This design was run with a modified .lib file in place of the original IHP SG13G2 PDK's. Gate delays, capacitances and power were changed (see the excerpt below), so these are not the results of the original IHP SG13G2. The PDK's .lef, .gds and wire RC files are unchanged.

`src/rtl/alu_pkg.sv`:
```
// rtl/alu_pkg.sv - shared ALU types: widths, status flags, result entry, occupancy
package alu_pkg;

  localparam int DATA_W = 16;
  localparam int SEL_W  = 4;

  typedef struct packed {
    logic zero;
    logic neg;
    logic parity;
  } alu_flags_t;

  typedef struct packed {
    logic [DATA_W-1:0] result;
    logic [SEL_W-1:0]  sel;
    alu_flags_t        flags;
  } alu_entry_t;

  // Result stage occupancy: how many of the two entries hold valid data
  typedef enum logic [1:0] {
    OCC_EMPTY = 2'd0,
    OCC_ONE   = 2'd1,
    OCC_FULL  = 2'd2
  } alu_occ_t;

endpackage

```
`src/rtl/alu_flag_gen.sv`:
```
// rtl/alu_flag_gen.sv - combinational zero/negative/parity flags for a logic unit result
module alu_flag_gen
  import alu_pkg::*;
(
  input  logic [DATA_W-1:0] result,
  output alu_flags_t        flags
);

  // Flags are pure functions of the result; parity is 1 for an odd number of ones
  always_comb begin
    flags        = '0;
    flags.zero   = (result == '0);
    flags.neg    = result[DATA_W-1];
    flags.parity = ^result;
  end

endmodule

```
`src/rtl/alu_result_stage.sv`:
```
// rtl/alu_result_stage.sv - registered ALU output stage with 2-entry skid buffer and status flags
module alu_result_stage #(
  parameter int DATA_W = 16,
  parameter int SEL_W  = 4,
  parameter int CNT_W  = 8
) (
  input  logic              clk,
  input  logic              rst,
  input  logic              in_valid,
  output logic              in_ready,
  input  logic [DATA_W-1:0] in_result,
  input  logic [SEL_W-1:0]  in_sel,
  output logic              out_valid,
  input  logic              out_ready,
  output logic [DATA_W-1:0] out_result,
  output logic [SEL_W-1:0]  out_sel,
  output logic              out_zero,
  output logic              out_neg,
  output logic              out_parity,
  input  logic              clr_sticky,
  output logic              sticky_zero,
  output logic [CNT_W-1:0]  result_count
);

  import alu_pkg::*;

  alu_occ_t   occ_q, occ_d;
  alu_entry_t main_q, skid_q;
  alu_entry_t in_entry;
  alu_flags_t in_flags;
  logic       accept, drain;
  logic       load_main_in, load_main_skid, load_skid;

  // Flags are derived before registering so they always travel with their result
  alu_flag_gen u_flag_gen (
    .result (in_result),
    .flags  (in_flags)
  );

  assign in_entry = '{result: in_result, sel: in_sel, flags: in_flags};

  // in_ready comes straight from occupancy state, so there is no path from out_ready
  assign in_ready  = (occ_q != OCC_FULL);
  assign out_valid = (occ_q != OCC_EMPTY);
  assign accept    = in_valid && in_ready;
  assign drain     = out_valid && out_ready;

  assign out_result = main_q.result;
  assign out_sel    = main_q.sel;
  assign out_zero   = main_q.flags.zero;
  assign out_neg    = main_q.flags.neg;
  assign out_parity = main_q.flags.parity;

  // Occupancy next state and entry load selects
  always_comb begin
    occ_d          = occ_q;
    load_main_in   = 1'b0;
    load_main_skid = 1'b0;
    load_skid      = 1'b0;
    unique case (occ_q)
      OCC_EMPTY: begin
        if (accept) begin
          occ_d        = OCC_ONE;
          load_main_in = 1'b1;
        end
      end
      OCC_ONE: begin
        if (accept && drain) begin
          load_main_in = 1'b1;
        end else if (accept) begin
          occ_d     = OCC_FULL;
          load_skid = 1'b1;
        end else if (drain) begin
          occ_d = OCC_EMPTY;
        end
      end
      OCC_FULL: begin
        if (drain) begin
          occ_d          = OCC_ONE;
          load_main_skid = 1'b1;
        end
      end
      default: occ_d = OCC_EMPTY;
    endcase
  end

  // Occupancy state register
  always_ff @(posedge clk or posedge rst) begin
    if (rst) occ_q <= OCC_EMPTY;
    else     occ_q <= occ_d;
  end

  // Entry registers; a held main entry only changes on an explicit load
  always_ff @(posedge clk or posedge rst) begin
    if (rst) begin
      main_q <= '0;
      skid_q <= '0;
    end else begin
      if (load_main_in)        main_q <= in_entry;
      else if (load_main_skid) main_q <= skid_q;
      if (load_skid)           skid_q <= in_entry;
    end
  end

  // Sticky zero: a zero-result accept takes priority over a same-cycle clear
  always_ff @(posedge clk or posedge rst) begin
    if (rst)                                  sticky_zero <= 1'b0;
    else if (accept && (in_result == '0))     sticky_zero <= 1'b1;
    else if (clr_sticky)                      sticky_zero <= 1'b0;
  end

  // Accepted-result counter, wraps naturally at 2^CNT_W
  always_ff @(posedge clk or posedge rst) begin
    if (rst)         result_count <= '0;
    else if (accept) result_count <= result_count + CNT_W'(1);
  end

endmodule

```
`config.mk`:
```
export PLATFORM = ihp-sg13g2
export DESIGN_NAME = alu_result_stage
export DESIGN_NICKNAME = d
export VERILOG_FILES = /design/src/rtl/alu_pkg.sv /design/src/rtl/alu_flag_gen.sv /design/src/rtl/alu_result_stage.sv
export SDC_FILE = /design/constraint.sdc
export NUM_CORES = 1
export LEC_CHECK = 0
export BUFFER_PORTS_ARGS = -buffer_cell sg13g2_buf_2
export CORE_ASPECT_RATIO = 1.75
export CORE_MARGIN = 24
export CORE_UTILIZATION = 54
export DETAILED_ROUTE_END_ITERATION = 10
export GPL_TIMING_DRIVEN = 1
export LIB_FILES = /design/modified/sg13g2_stdcell_typ_1p20V_25C.lib
export PLACE_DENSITY = 0.88
export SLEW_MARGIN = 40
export SYNTH_ARGS = -nofsm -noshare
export SYNTH_HDL_FRONTEND = slang
export SYNTH_SLANG_ARGS = --single-unit
export TNS_END_PERCENT = 100
```
`constraint.sdc`:
```
create_clock -name clk -period 1.5 [get_ports clk]
set_input_delay 0.075 -clock clk [delete_from_list [all_inputs] [get_ports clk]]
set_output_delay 0.075 -clock clk [all_outputs]
set_load 0.01 [all_outputs]
```
`ihp-sg13g2_excerpts/config.mk`:
```
# From ihp-sg13g2/config.mk (excerpt)
# A value set with ?= is a default, which the design's own settings replace.
export DONT_USE_CELLS += \
sg13g2_lgcp_1 \
sg13g2_sighold \
sg13g2_slgcp_1 \
sg13g2_dfrbp_2
export MIN_ROUTING_LAYER    ?= Metal2
export MAX_ROUTING_LAYER    ?= Metal5
```
`ihp-sg13g2_excerpts/tech.lef`:
```
# From ihp-sg13g2/lef/sg13g2_tech.lef (excerpt)
LAYER Metal1
  TYPE ROUTING ;
  DIRECTION HORIZONTAL ;
  PITCH 0.42 ;
  WIDTH 0.16 ;
END Metal1
LAYER Metal2
  TYPE ROUTING ;
  DIRECTION VERTICAL ;
  PITCH 0.48 ;
  WIDTH 0.20 ;
END Metal2
LAYER Metal3
  TYPE ROUTING ;
  DIRECTION HORIZONTAL ;
  PITCH 0.42 ;
  WIDTH 0.20 ;
END Metal3
LAYER Metal4
  TYPE ROUTING ;
  DIRECTION VERTICAL ;
  PITCH 0.48 ;
  WIDTH 0.20 ;
END Metal4
LAYER Metal5
  TYPE ROUTING ;
  DIRECTION HORIZONTAL ;
  PITCH 0.42 ;
  WIDTH 0.20 ;
END Metal5
# From ihp-sg13g2/lef/sg13g2_stdcell.lef (excerpt)
SITE CoreSite
  CLASS CORE ;
  SIZE 0.48 BY 3.78 ;
END CoreSite
```
`ihp-sg13g2_excerpts/setRC.tcl`:
```
# From ihp-sg13g2/setRC.tcl (excerpt)
# Resistance in kohm and capacitance in pF, per um of wire. Final timing uses extracted values instead.
set_layer_rc -layer Metal2 -resistance 2.53519E-03 -capacitance 1.69121E-04
set_layer_rc -layer Metal3 -resistance 1.54329E-03 -capacitance 1.82832E-04
set_layer_rc -layer Metal4 -resistance 6.31424E-04 -capacitance 1.66454E-04
set_layer_rc -layer Metal5 -resistance 6.84051E-04 -capacitance 8.57431E-05
set_wire_rc -signal -resistance 2.07259E-03 -capacitance 1.73072E-04
set_wire_rc -clock -resistance 2.48603E-03 -capacitance 1.44812E-04
```
`ihp-sg13g2_excerpts/modified/cells.lib`:
```
/* modified .lib (not the original values) */
/* Excerpt of the modified library that the flow read. Cells: for some kinds of gate, the type with
   the most instances after synthesis. It also covers part of the worst setup path after layout.
   Some of that path's arcs have their delay table, with only the index points near the path's slews
   and loads. Of an arc's conditions, only those that set its delay on the path are kept. Further
   tables are examples, with their first few index points only. Other cells, attributes and tables
   are omitted. */
/* /design/modified/sg13g2_stdcell_typ_1p20V_25C.lib (modified) */
library (sg13g2_stdcell_typ_1p20V_25C) {
  delay_model : table_lookup;
  capacitive_load_unit (1,pf);
  leakage_power_unit : "1pW";
  time_unit : "1ns";
  voltage_unit : "1V";
  input_threshold_pct_fall : 50;
  input_threshold_pct_rise : 50;
  nom_voltage : 1.2;
  output_threshold_pct_fall : 50;
  output_threshold_pct_rise : 50;
  slew_lower_threshold_pct_fall : 20;
  slew_lower_threshold_pct_rise : 20;
  slew_upper_threshold_pct_fall : 80;
  slew_upper_threshold_pct_rise : 80;
  power_lut_template (POWER_7x7ds1) {
    variable_1 : input_transition_time;
    variable_2 : total_output_net_capacitance;
  }
  lu_table_template (TIMING_DELAY_7x7ds1) {
    variable_1 : input_net_transition;
    variable_2 : total_output_net_capacitance;
  }
  power_lut_template (passive_POWER_7x1ds1) {
    variable_1 : input_transition_time;
  }
  cell (sg13g2_a22oi_1) {
    area : 10.8486;
    cell_leakage_power : 138.865;
    pin (Y) {
      direction : "output";
      function : "!((A1*A2)+(B1*B2))";
      max_capacitance : 0.3;
      timing () {
        related_pin : "B1";
        timing_sense : negative_unate;
        timing_type : combinational;
        when : "(A1 * !A2)";
        cell_fall (TIMING_DELAY_7x7ds1) {
          index_1 ("0.0186, 0.0966");
          index_2 ("0.001, 0.0234");
          values ( \
            "0.0310387, 0.104693", \
            "0.0514084, 0.134122" \
          );
        }
      }
    }
    pin (A1) {
      direction : "input";
      capacitance : 0.0026691;
    }
    pin (A2) {
      direction : "input";
      capacitance : 0.00266229;
    }
    pin (B1) {
      direction : "input";
      capacitance : 0.00261257;
    }
    pin (B2) {
      direction : "input";
      capacitance : 0.00259324;
    }
  }
  cell (sg13g2_and2_1) {
    area : 9.072;
    cell_leakage_power : 169.26;
    pin (X) {
      direction : "output";
      function : "(A*B)";
      max_capacitance : 0.3;
      timing () {
        related_pin : "A";
        timing_sense : positive_unate;
        timing_type : combinational;
        cell_rise (TIMING_DELAY_7x7ds1) {
          index_1 ("0.0186, 0.0966, 0.174");
          index_2 ("0.001, 0.0234, 0.039");
          values ( \
            "0.0550269, 0.112118, 0.148392", \
            "0.0817444, 0.139643, 0.175854", \
            "0.0992771, 0.157862, 0.19426" \
          );
        }
      }
    }
    pin (A) {
      direction : "input";
      capacitance : 0.0020849;
    }
    pin (B) {
      direction : "input";
      capacitance : 0.00207962;
    }
  }
  cell (sg13g2_buf_1) {
    area : 7.2576;
    cell_leakage_power : 104.801;
    pin (X) {
      direction : "output";
      function : "A";
      max_capacitance : 0.3;
    }
    pin (A) {
      direction : "input";
      capacitance : 0.00212759;
    }
  }
  cell (sg13g2_buf_2) {
    area : 9.072;
    pin (X) {
      direction : "output";
      function : "A";
      max_capacitance : 0.6;
      timing () {
        related_pin : "A";
        timing_sense : positive_unate;
        timing_type : combinational;
        cell_rise (TIMING_DELAY_7x7ds1) {
          index_1 ("0.3294, 0.6408");
          index_2 ("0.001, 0.0468, 0.078");
          values ( \
            "0.152792, 0.229717, 0.272788", \
            "0.200937, 0.287749, 0.330368" \
          );
        }
      }
    }
    pin (A) {
      direction : "input";
      capacitance : 0.0024621;
    }
  }
  cell (sg13g2_dfrbpq_1) {
    area : 48.9888;
    cell_leakage_power : 408.413;
    pin (Q) {
      direction : "output";
      function : "IQ";
      max_capacitance : 0.3;
      timing () {
        related_pin : "CLK";
        timing_sense : non_unate;
        timing_type : rising_edge;
        cell_rise (TIMING_DELAY_7x7ds1) {
          index_1 ("0.0186, 0.0966");
          index_2 ("0.001, 0.0234, 0.039");
          values ( \
            "0.212584, 0.301316, 0.360226", \
            "0.263681, 0.353195, 0.412262" \
          );
        }
      }
    }
    pin (CLK) {
      direction : "input";
      capacitance : 0.00243732;
      internal_power () {
        rise_power (passive_POWER_7x1ds1) {
          index_1 ("0.0186, 0.0966");
          values ( \
            "0.0146922, 0.0141785" \
          );
        }
      }
    }
    pin (D) {
      direction : "input";
      capacitance : 0.00124927;
    }
    pin (RESET_B) {
      direction : "input";
      capacitance : 0.00447626;
    }
    ff (IQ,IQN) {
      clear : "RESET_B'";
      clocked_on : "CLK";
      next_state : "D";
    }
  }
  cell (sg13g2_inv_1) {
    area : 5.4432;
    cell_leakage_power : 42.8422;
    pin (Y) {
      direction : "output";
      function : "!(A)";
      max_capacitance : 0.3;
      timing () {
        related_pin : "A";
        timing_sense : negative_unate;
        timing_type : combinational;
        cell_rise (TIMING_DELAY_7x7ds1) {
          index_1 ("0.0186, 0.0966, 0.174");
          index_2 ("0.001, 0.0234, 0.039");
          values ( \
            "0.0205647, 0.0848969, 0.128137", \
            "0.0398334, 0.127379, 0.172342", \
            "0.0494593, 0.16103, 0.211237" \
          );
        }
      }
    }
    pin (A) {
      direction : "input";
      capacitance : 0.00312552;
    }
  }
  cell (sg13g2_mux2_1) {
    area : 18.144;
    cell_leakage_power : 160.12;
    pin (X) {
      direction : "output";
      function : "(!S*A0)+(S*A1)";
      max_capacitance : 0.3;
      timing () {
        related_pin : "A0";
        timing_sense : positive_unate;
        timing_type : combinational;
        cell_rise (TIMING_DELAY_7x7ds1) {
          index_1 ("0.0186, 0.0966");
          index_2 ("0.001, 0.0234, 0.039");
          values ( \
            "0.0878716, 0.166418, 0.21579", \
            "0.127371, 0.206288, 0.255768" \
          );
        }
      }
      internal_power () {
        related_pin : "S";
        rise_power (POWER_7x7ds1) {
          index_1 ("0.0186, 0.0966");
          index_2 ("0.001, 0.0234");
          values ( \
            "0.00798756, 0.00832249", \
            "0.00790718, 0.00822512" \
          );
        }
      }
    }
    pin (A0) {
      direction : "input";
      capacitance : 0.0030308;
    }
    pin (A1) {
      direction : "input";
      capacitance : 0.00314422;
    }
    pin (S) {
      direction : "input";
      capacitance : 0.00550484;
    }
  }
  cell (sg13g2_nand2_1) {
    area : 7.2576;
    cell_leakage_power : 60.1217;
    pin (Y) {
      direction : "output";
      function : "!(A*B)";
      max_capacitance : 0.3;
      timing () {
        related_pin : "A";
        timing_sense : negative_unate;
        timing_type : combinational;
        cell_fall (TIMING_DELAY_7x7ds1) {
          index_1 ("0.0966, 0.174");
          index_2 ("0.001, 0.0234, 0.039");
          values ( \
            "0.0614002, 0.192095, 0.267005", \
            "0.0762963, 0.23339, 0.31342" \
          );
        }
      }
      timing () {
        related_pin : "B";
        timing_sense : negative_unate;
        timing_type : combinational;
        cell_rise (TIMING_DELAY_7x7ds1) {
          index_1 ("0.0186, 0.0966");
          index_2 ("0.001, 0.0234, 0.039");
          values ( \
            "0.0307158, 0.104675, 0.154902", \
            "0.0605945, 0.154829, 0.206495" \
          );
        }
      }
      internal_power () {
        related_pin : "B";
        rise_power (POWER_7x7ds1) {
          index_1 ("0.0186, 0.0966");
          index_2 ("0.001, 0.0234, 0.039");
          values ( \
            "0.00281968, 0.00303295, 0.00299727", \
            "0.00259917, 0.00283617, 0.00284369" \
          );
        }
      }
    }
    pin (A) {
      direction : "input";
      capacitance : 0.00294365;
    }
    pin (B) {
      direction : "input";
      capacitance : 0.00303768;
    }
  }
  cell (sg13g2_nor2_1) {
    area : 7.2576;
    pin (Y) {
      direction : "output";
      function : "!(A+B)";
      max_capacitance : 0.3;
      timing () {
        related_pin : "B";
        timing_sense : negative_unate;
        timing_type : combinational;
        cell_rise (TIMING_DELAY_7x7ds1) {
          index_1 ("0.0186, 0.0966");
          index_2 ("0.001, 0.0234, 0.039");
          values ( \
            "0.0467857, 0.221607, 0.34053", \
            "0.0769802, 0.268208, 0.387263" \
          );
        }
      }
    }
    pin (A) {
      direction : "input";
      capacitance : 0.00285824;
    }
    pin (B) {
      direction : "input";
      capacitance : 0.00274392;
    }
  }
  cell (sg13g2_nor4_1) {
    area : 10.8864;
    cell_leakage_power : 60.8547;
    pin (Y) {
      direction : "output";
      function : "!(A+B+C+D)";
      max_capacitance : 0.3;
    }
    pin (A) {
      direction : "input";
      capacitance : 0.00280754;
    }
    pin (B) {
      direction : "input";
      capacitance : 0.00282282;
    }
    pin (C) {
      direction : "input";
      capacitance : 0.00279399;
    }
    pin (D) {
      direction : "input";
      capacitance : 0.00266263;
    }
  }
  cell (sg13g2_o21ai_1) {
    area : 9.072;
    cell_leakage_power : 125.374;
    pin (Y) {
      direction : "output";
      function : "!((A1+A2)*B1)";
      max_capacitance : 0.3;
      timing () {
        related_pin : "A1";
        timing_sense : negative_unate;
        timing_type : combinational;
        cell_rise (TIMING_DELAY_7x7ds1) {
          index_1 ("0.0186, 0.0966");
          index_2 ("0.001, 0.0234");
          values ( \
            "0.0614942, 0.205737", \
            "0.0877204, 0.235549" \
          );
        }
      }
    }
    pin (A1) {
      direction : "input";
      capacitance : 0.00266352;
    }
    pin (A2) {
      direction : "input";
      capacitance : 0.00263907;
    }
    pin (B1) {
      direction : "input";
      capacitance : 0.00253561;
    }
  }
  cell (sg13g2_or2_1) {
    area : 9.072;
    cell_leakage_power : 105.703;
    pin (X) {
      direction : "output";
      function : "(A+B)";
      max_capacitance : 0.3;
      timing () {
        related_pin : "A";
        timing_sense : positive_unate;
        timing_type : combinational;
        cell_rise (TIMING_DELAY_7x7ds1) {
          index_1 ("0.0186, 0.0966, 0.174");
          index_2 ("0.001, 0.0234");
          values ( \
            "0.0783497, 0.170054", \
            "0.130007, 0.222439", \
            "0.163321, 0.256961" \
          );
        }
      }
    }
    pin (A) {
      direction : "input";
      capacitance : 0.00237;
    }
    pin (B) {
      direction : "input";
      capacitance : 0.00220524;
    }
  }
  cell (sg13g2_xnor2_1) {
    area : 14.5152;
    cell_leakage_power : 264.883;
    pin (Y) {
      direction : "output";
      function : "!(A^B)";
      max_capacitance : 0.3;
      timing () {
        related_pin : "A";
        timing_sense : non_unate;
        timing_type : combinational;
        cell_rise (TIMING_DELAY_7x7ds1) {
          index_1 ("0.0186, 0.0966, 0.174");
          index_2 ("0.001, 0.0234");
          values ( \
            "0.0527642, 0.180823", \
            "0.0794797, 0.212026", \
            "0.0960758, 0.238976" \
          );
        }
      }
    }
    pin (A) {
      direction : "input";
      capacitance : 0.00522826;
    }
    pin (B) {
      direction : "input";
      capacitance : 0.00473213;
    }
  }
}
```
(results with the modified .lib)
Use of the excerpt's cells after synthesis

Cells by type:

| cell                          | count | area (um^2) |
|---|---|---|
| dfrbpq_1                      | 55    | 2694.4 |
| nand2_1                       | 45    | 326.6 |
| mux2_1                        | 20    | 362.9 |
| a22oi_1                       | 20    | 217.0 |
| xnor2_1                       | 19    | 275.8 |
| o21ai_1                       | 9     | 81.6 |
| buf_1                         | 6     | 43.5 |
| nor4_1                        | 4     | 43.5 |
| and2_1                        | 3     | 27.2 |
| buf_2                         | 2     | 18.1 |
| or2_1                         | 2     | 18.1 |
| nor2_1                        | 2     | 14.5 |
| inv_1                         | 2     | 10.9 |
| types not in the excerpt (11) | 27    | 339.3 |
| total                         | 216   | 4473.6 |

Cell delays on the worst setup path of the routed design

With extracted wires. A load is pins plus wire; the timer also models wire resistance, so a delay can differ from the table's value at that load.

Kind: reg2reg
Launch clock arrival: 0.2246 ns

Arcs:

| cell     | timing arc | edges        | wire delay to the input (ns) | input transition (ns) | output load (pF) | cell delay (ns) | output arrival (ns) |
|---|---|---|---|---|---|---|---|
| dfrbpq_1 | CLK to Q   | rise to rise | 0.0000                       | 0.0433                | 0.0255           | 0.3255          | 0.5501 |
| nand2_1  | A to Y     | rise to fall | 0.0000                       | 0.1487                | 0.0070           | 0.1112          | 0.6614 |
| nor2_1   | B to Y     | fall to rise | 0.0000                       | 0.0824                | 0.0388           | 0.3772          | 1.0386 |
| buf_2    | A to X     | rise to rise | 0.0004                       | 0.4338                | 0.0366           | 0.2308          | 1.2698 |
| a22oi_1  | B1 to Y    | rise to fall | 0.0002                       | 0.0929                | 0.0085           | 0.0780          | 1.3480 |
| nand2_1  | B to Y     | fall to rise | 0.0001                       | 0.0689                | 0.0053           | 0.0668          | 1.4149 |

Data arrival time: 1.4150 ns
Required time: 1.5648 ns
Slack: 0.1498 ns

(results with the modified .lib)
==> metrics.md <==
| Metric | Value |
|---|---|
| Outcome | finished clean |
| Clk root buf | buf_4 |
| Drt first pass iters | 4 |
| Taps Inserted | 0 |
| Synth Instances | 216 |
| Pwr per Cell Area | 976 nW/µm² |
| Vias in the first global route | 1846 |
| Slew margin rel. | 82.7% |
| Yosys reg bits | 55 |
| Fmax | 741 MHz |
| Routed WL | 8350 µm |
| Total grt overflow | 0 |
| Die area | 19700 µm² |
| Total GRT Usage | 5.99% |
| CTS tree | built |
| Clock Path Buffers | 2 |
| Critical-path cell list | nand2_1, nor2_1, buf_2, a22oi_1, nand2_1 |
| Non-filler cells, final | 291 |
| Clock Skews | 0.00408 ns |
| Worst setup EP type | flip-flop |
| Fin. Hold Viols | 0 |
| # hold bufs at CTS | 0 |
| Share of post-route cells with drive strength above 1 | 25.1% |
| CP most frequent cell | nand2_1 |
| Leak pwr | 170 nW |
| P&R area growth vs syn | 14.7% |
| Distinct cells, synth | 24 |
| H-tree Lvls | 3 |
| Largest net degree at the start of global routing | 9 |
| Dpl hpwl | 6830 µm |
| Core Area | 8040 µm² |
| Crit Path Class | reg -> reg |
| Placed insts | 281 |
| Register area share after synthesis | 60.2% |
| Vias per std cell | 6.15 |
| DRT antenna net count | 0 |
| Latest clock arrival within the worst-skew pair | 0.23 ns |
| Synth Area per Inst | 20.7 µm² |
| VDD IR max | 0.00947 V |
| First-pass GRT wire length | 12700 µm |
| Starting DRC count in detailed routing | 121 |
| Biggest area consumer among synthesized cells | dfrbpq_1 |
| DR vias | 1791 |
| Setup TNS Final | 0 ns |
| Post-CTS Setup Inserts | 0 |
| Clock Sinks | 55 |
| Max-fanout violation count | 0 |
| Worst-Margin Slew | 0.434 ns |
| GPL Wtd Cong | 0.537 |
| DRC | 0 |
| Post_cts resized | 0 |
| Nets | 317 |
| Min Tclk post-route | 1.35 ns |
| Hold Path Class | in -> reg |
| Num rows | 31 |
| Area share of the largest cell type after synthesis | 60.2% |
| CP peak stage delay | 0.38 ns |
| Routed len/inst | 28.7 µm |
| Final setup fails | 0 |
| Clk slew on worst S/H paths | 0.05 ns |
| Die width | 117 µm |
| Cell family with the largest share of critical-path delay | simple AND/OR/NAND/NOR gates |
| Final Cell Area | 5130 µm² |
| Num CTS Buffers | 9 |
| Top cells by area, synth | dfrbpq_1 60%, mux2_1 8.1%, nand2_1 7.3%, xnor2_1 6.2%, a22oi_1 4.9% |
| Pwr Total | 5.01 mW |
| Initial antenna violation count | 0 |
| Crit-path max FO | 8 |
| Synth Net Count | 241 |
| Critical Path AT | 1.41 ns |
| Data required, critical path | 1.56 ns |
| Final core utilization | 63.8% |
| RSZ-0062 raised after global routing | no |
| YS warnings | 1 |
| Starting Density | 55.6% |
| # diodes | 0 |
| CP startpoint kind | flip-flop |
| WP buf/inv | 1 |
| Post-Syn Area | 4470 µm² |
| CP max stage cell | nor2_1 |
| Die Y | 168 µm |
| Slew Viols, Final | 0 |
| Area after DPL | 4990 µm² |
| IO buf count | 58 |
| Crit share post-route | 90.0% |
| Max-cap violations | 0 |
| # IOs | 59 |
logic make-up after synthesis:
| logic type | share of synthesized area (%) |
|---|---|
| compound gates | 7.57 |
| xor+xnor | 7.46 |
| buf+inv | 3.85 |
| flops | 60.2 |
| mux | 8.11 |
| simple gates | 12.8 |
layer usage:
layer / routed length [µm] / track usage [%]
Metal2: 4820 / 17.1
Metal3: 3300 / 7.97
Metal4: 236 / 0
Metal5: 0 / 0
synthesized netlist by cell type:
master	number
mux2_1	20
buf_2	2
nor2_1	2
inv_1	2
xor2_1	4
buf_4	2
nand2b_1	4
dfrbpq_1	55
buf_1	6
buf_8	3
a21oi_1	3
nand2b_2	1
a22oi_1	20
nor4_1	4
and4_1	1
nor2b_1	4
and2_1	3
nand3_1	2
a21o_1	1
nand4_1	2
or2_1	2
xnor2_1	19
nand2_1	45
o21ai_1	9
where the power goes:
| part | total (mW) | internal, mW | switching (mW) |
|---|---|---|---|
| logic | 0.816 | 0.444 | 0.372 |
| clock network | 0.489 | 0.219 | 0.269 |
| registers | 3.70 | 3.51 | 0.187 |
| total | 5.01 | 4.18 | 0.828 |
final cells by class:
| class | count | area [µm²] |
|---|---|---|
| Multi-Input combinational cell | 146 | 1610 |
| Sequential cell | 55 | 2690 |
| Inverter | 2 | 10.9 |
| Clock buffer | 10 | 140 |
| Timing Repair Buffer | 78 | 679 |
| Fill cell | 385 | 2910 |
through the flow:
stage / hold slack, ns / setup slack (ns)
after floorplan: 0.166 / 0.241
after detailed placement: 0.270 / 0.177
final: 0.0325 / 0.150
after global routing: 0.0270 / 0.0233
after global placement: 0.259 / 0.247
after CTS: 0.0258 / 0.160
sequential cells by signal, indices dropped and copies added, names as in the netlist, 2 cells and up:
| name | count |
|---|---|
| result_count | 8 |
| skid_q | 22 |
| out_sel | 4 |
| out_result | 15 |
| occ_q | 2 |
cells in the final DEF, fill, tap and decap left out:
master / instances
a21o_1: 1
a21oi_1: 3
a22oi_1: 20
and2_1: 3
and4_1: 1
buf_1: 16
buf_2: 63
buf_4: 9
dfrbpq_1: 55
inv_1: 2
mux2_1: 20
nand2_1: 45
nand2b_1: 4
nand2b_2: 1
nand3_1: 2
nand4_1: 2
nor2_1: 2
nor2b_1: 4
nor4_1: 4
o21ai_1: 9
or2_1: 2
xnor2_1: 19
xor2_1: 4
final timing paths:
| check | startpoint | end | slack [ns] | cells past startpoint |
|---|---|---|---|---|
| hold reg to reg | result_count[7] | result_count[7] | 0.36 | 1 |
| max in group asynchronous | rst | sticky_zero | 0.84 | 4 |
| min in group asynchronous | rst | out_result[6] | 0.22 | 2 |
| setup / recovery | occ_q[1] | out_neg | 0.15 | 5 |
| setup reg to reg | occ_q[1] | out_neg | 0.15 | 5 |
| hold / removal | out_ready | occ_q[1] | 0.03 | 2 |
Note: power is estimated with default switching activity, not from simulation.
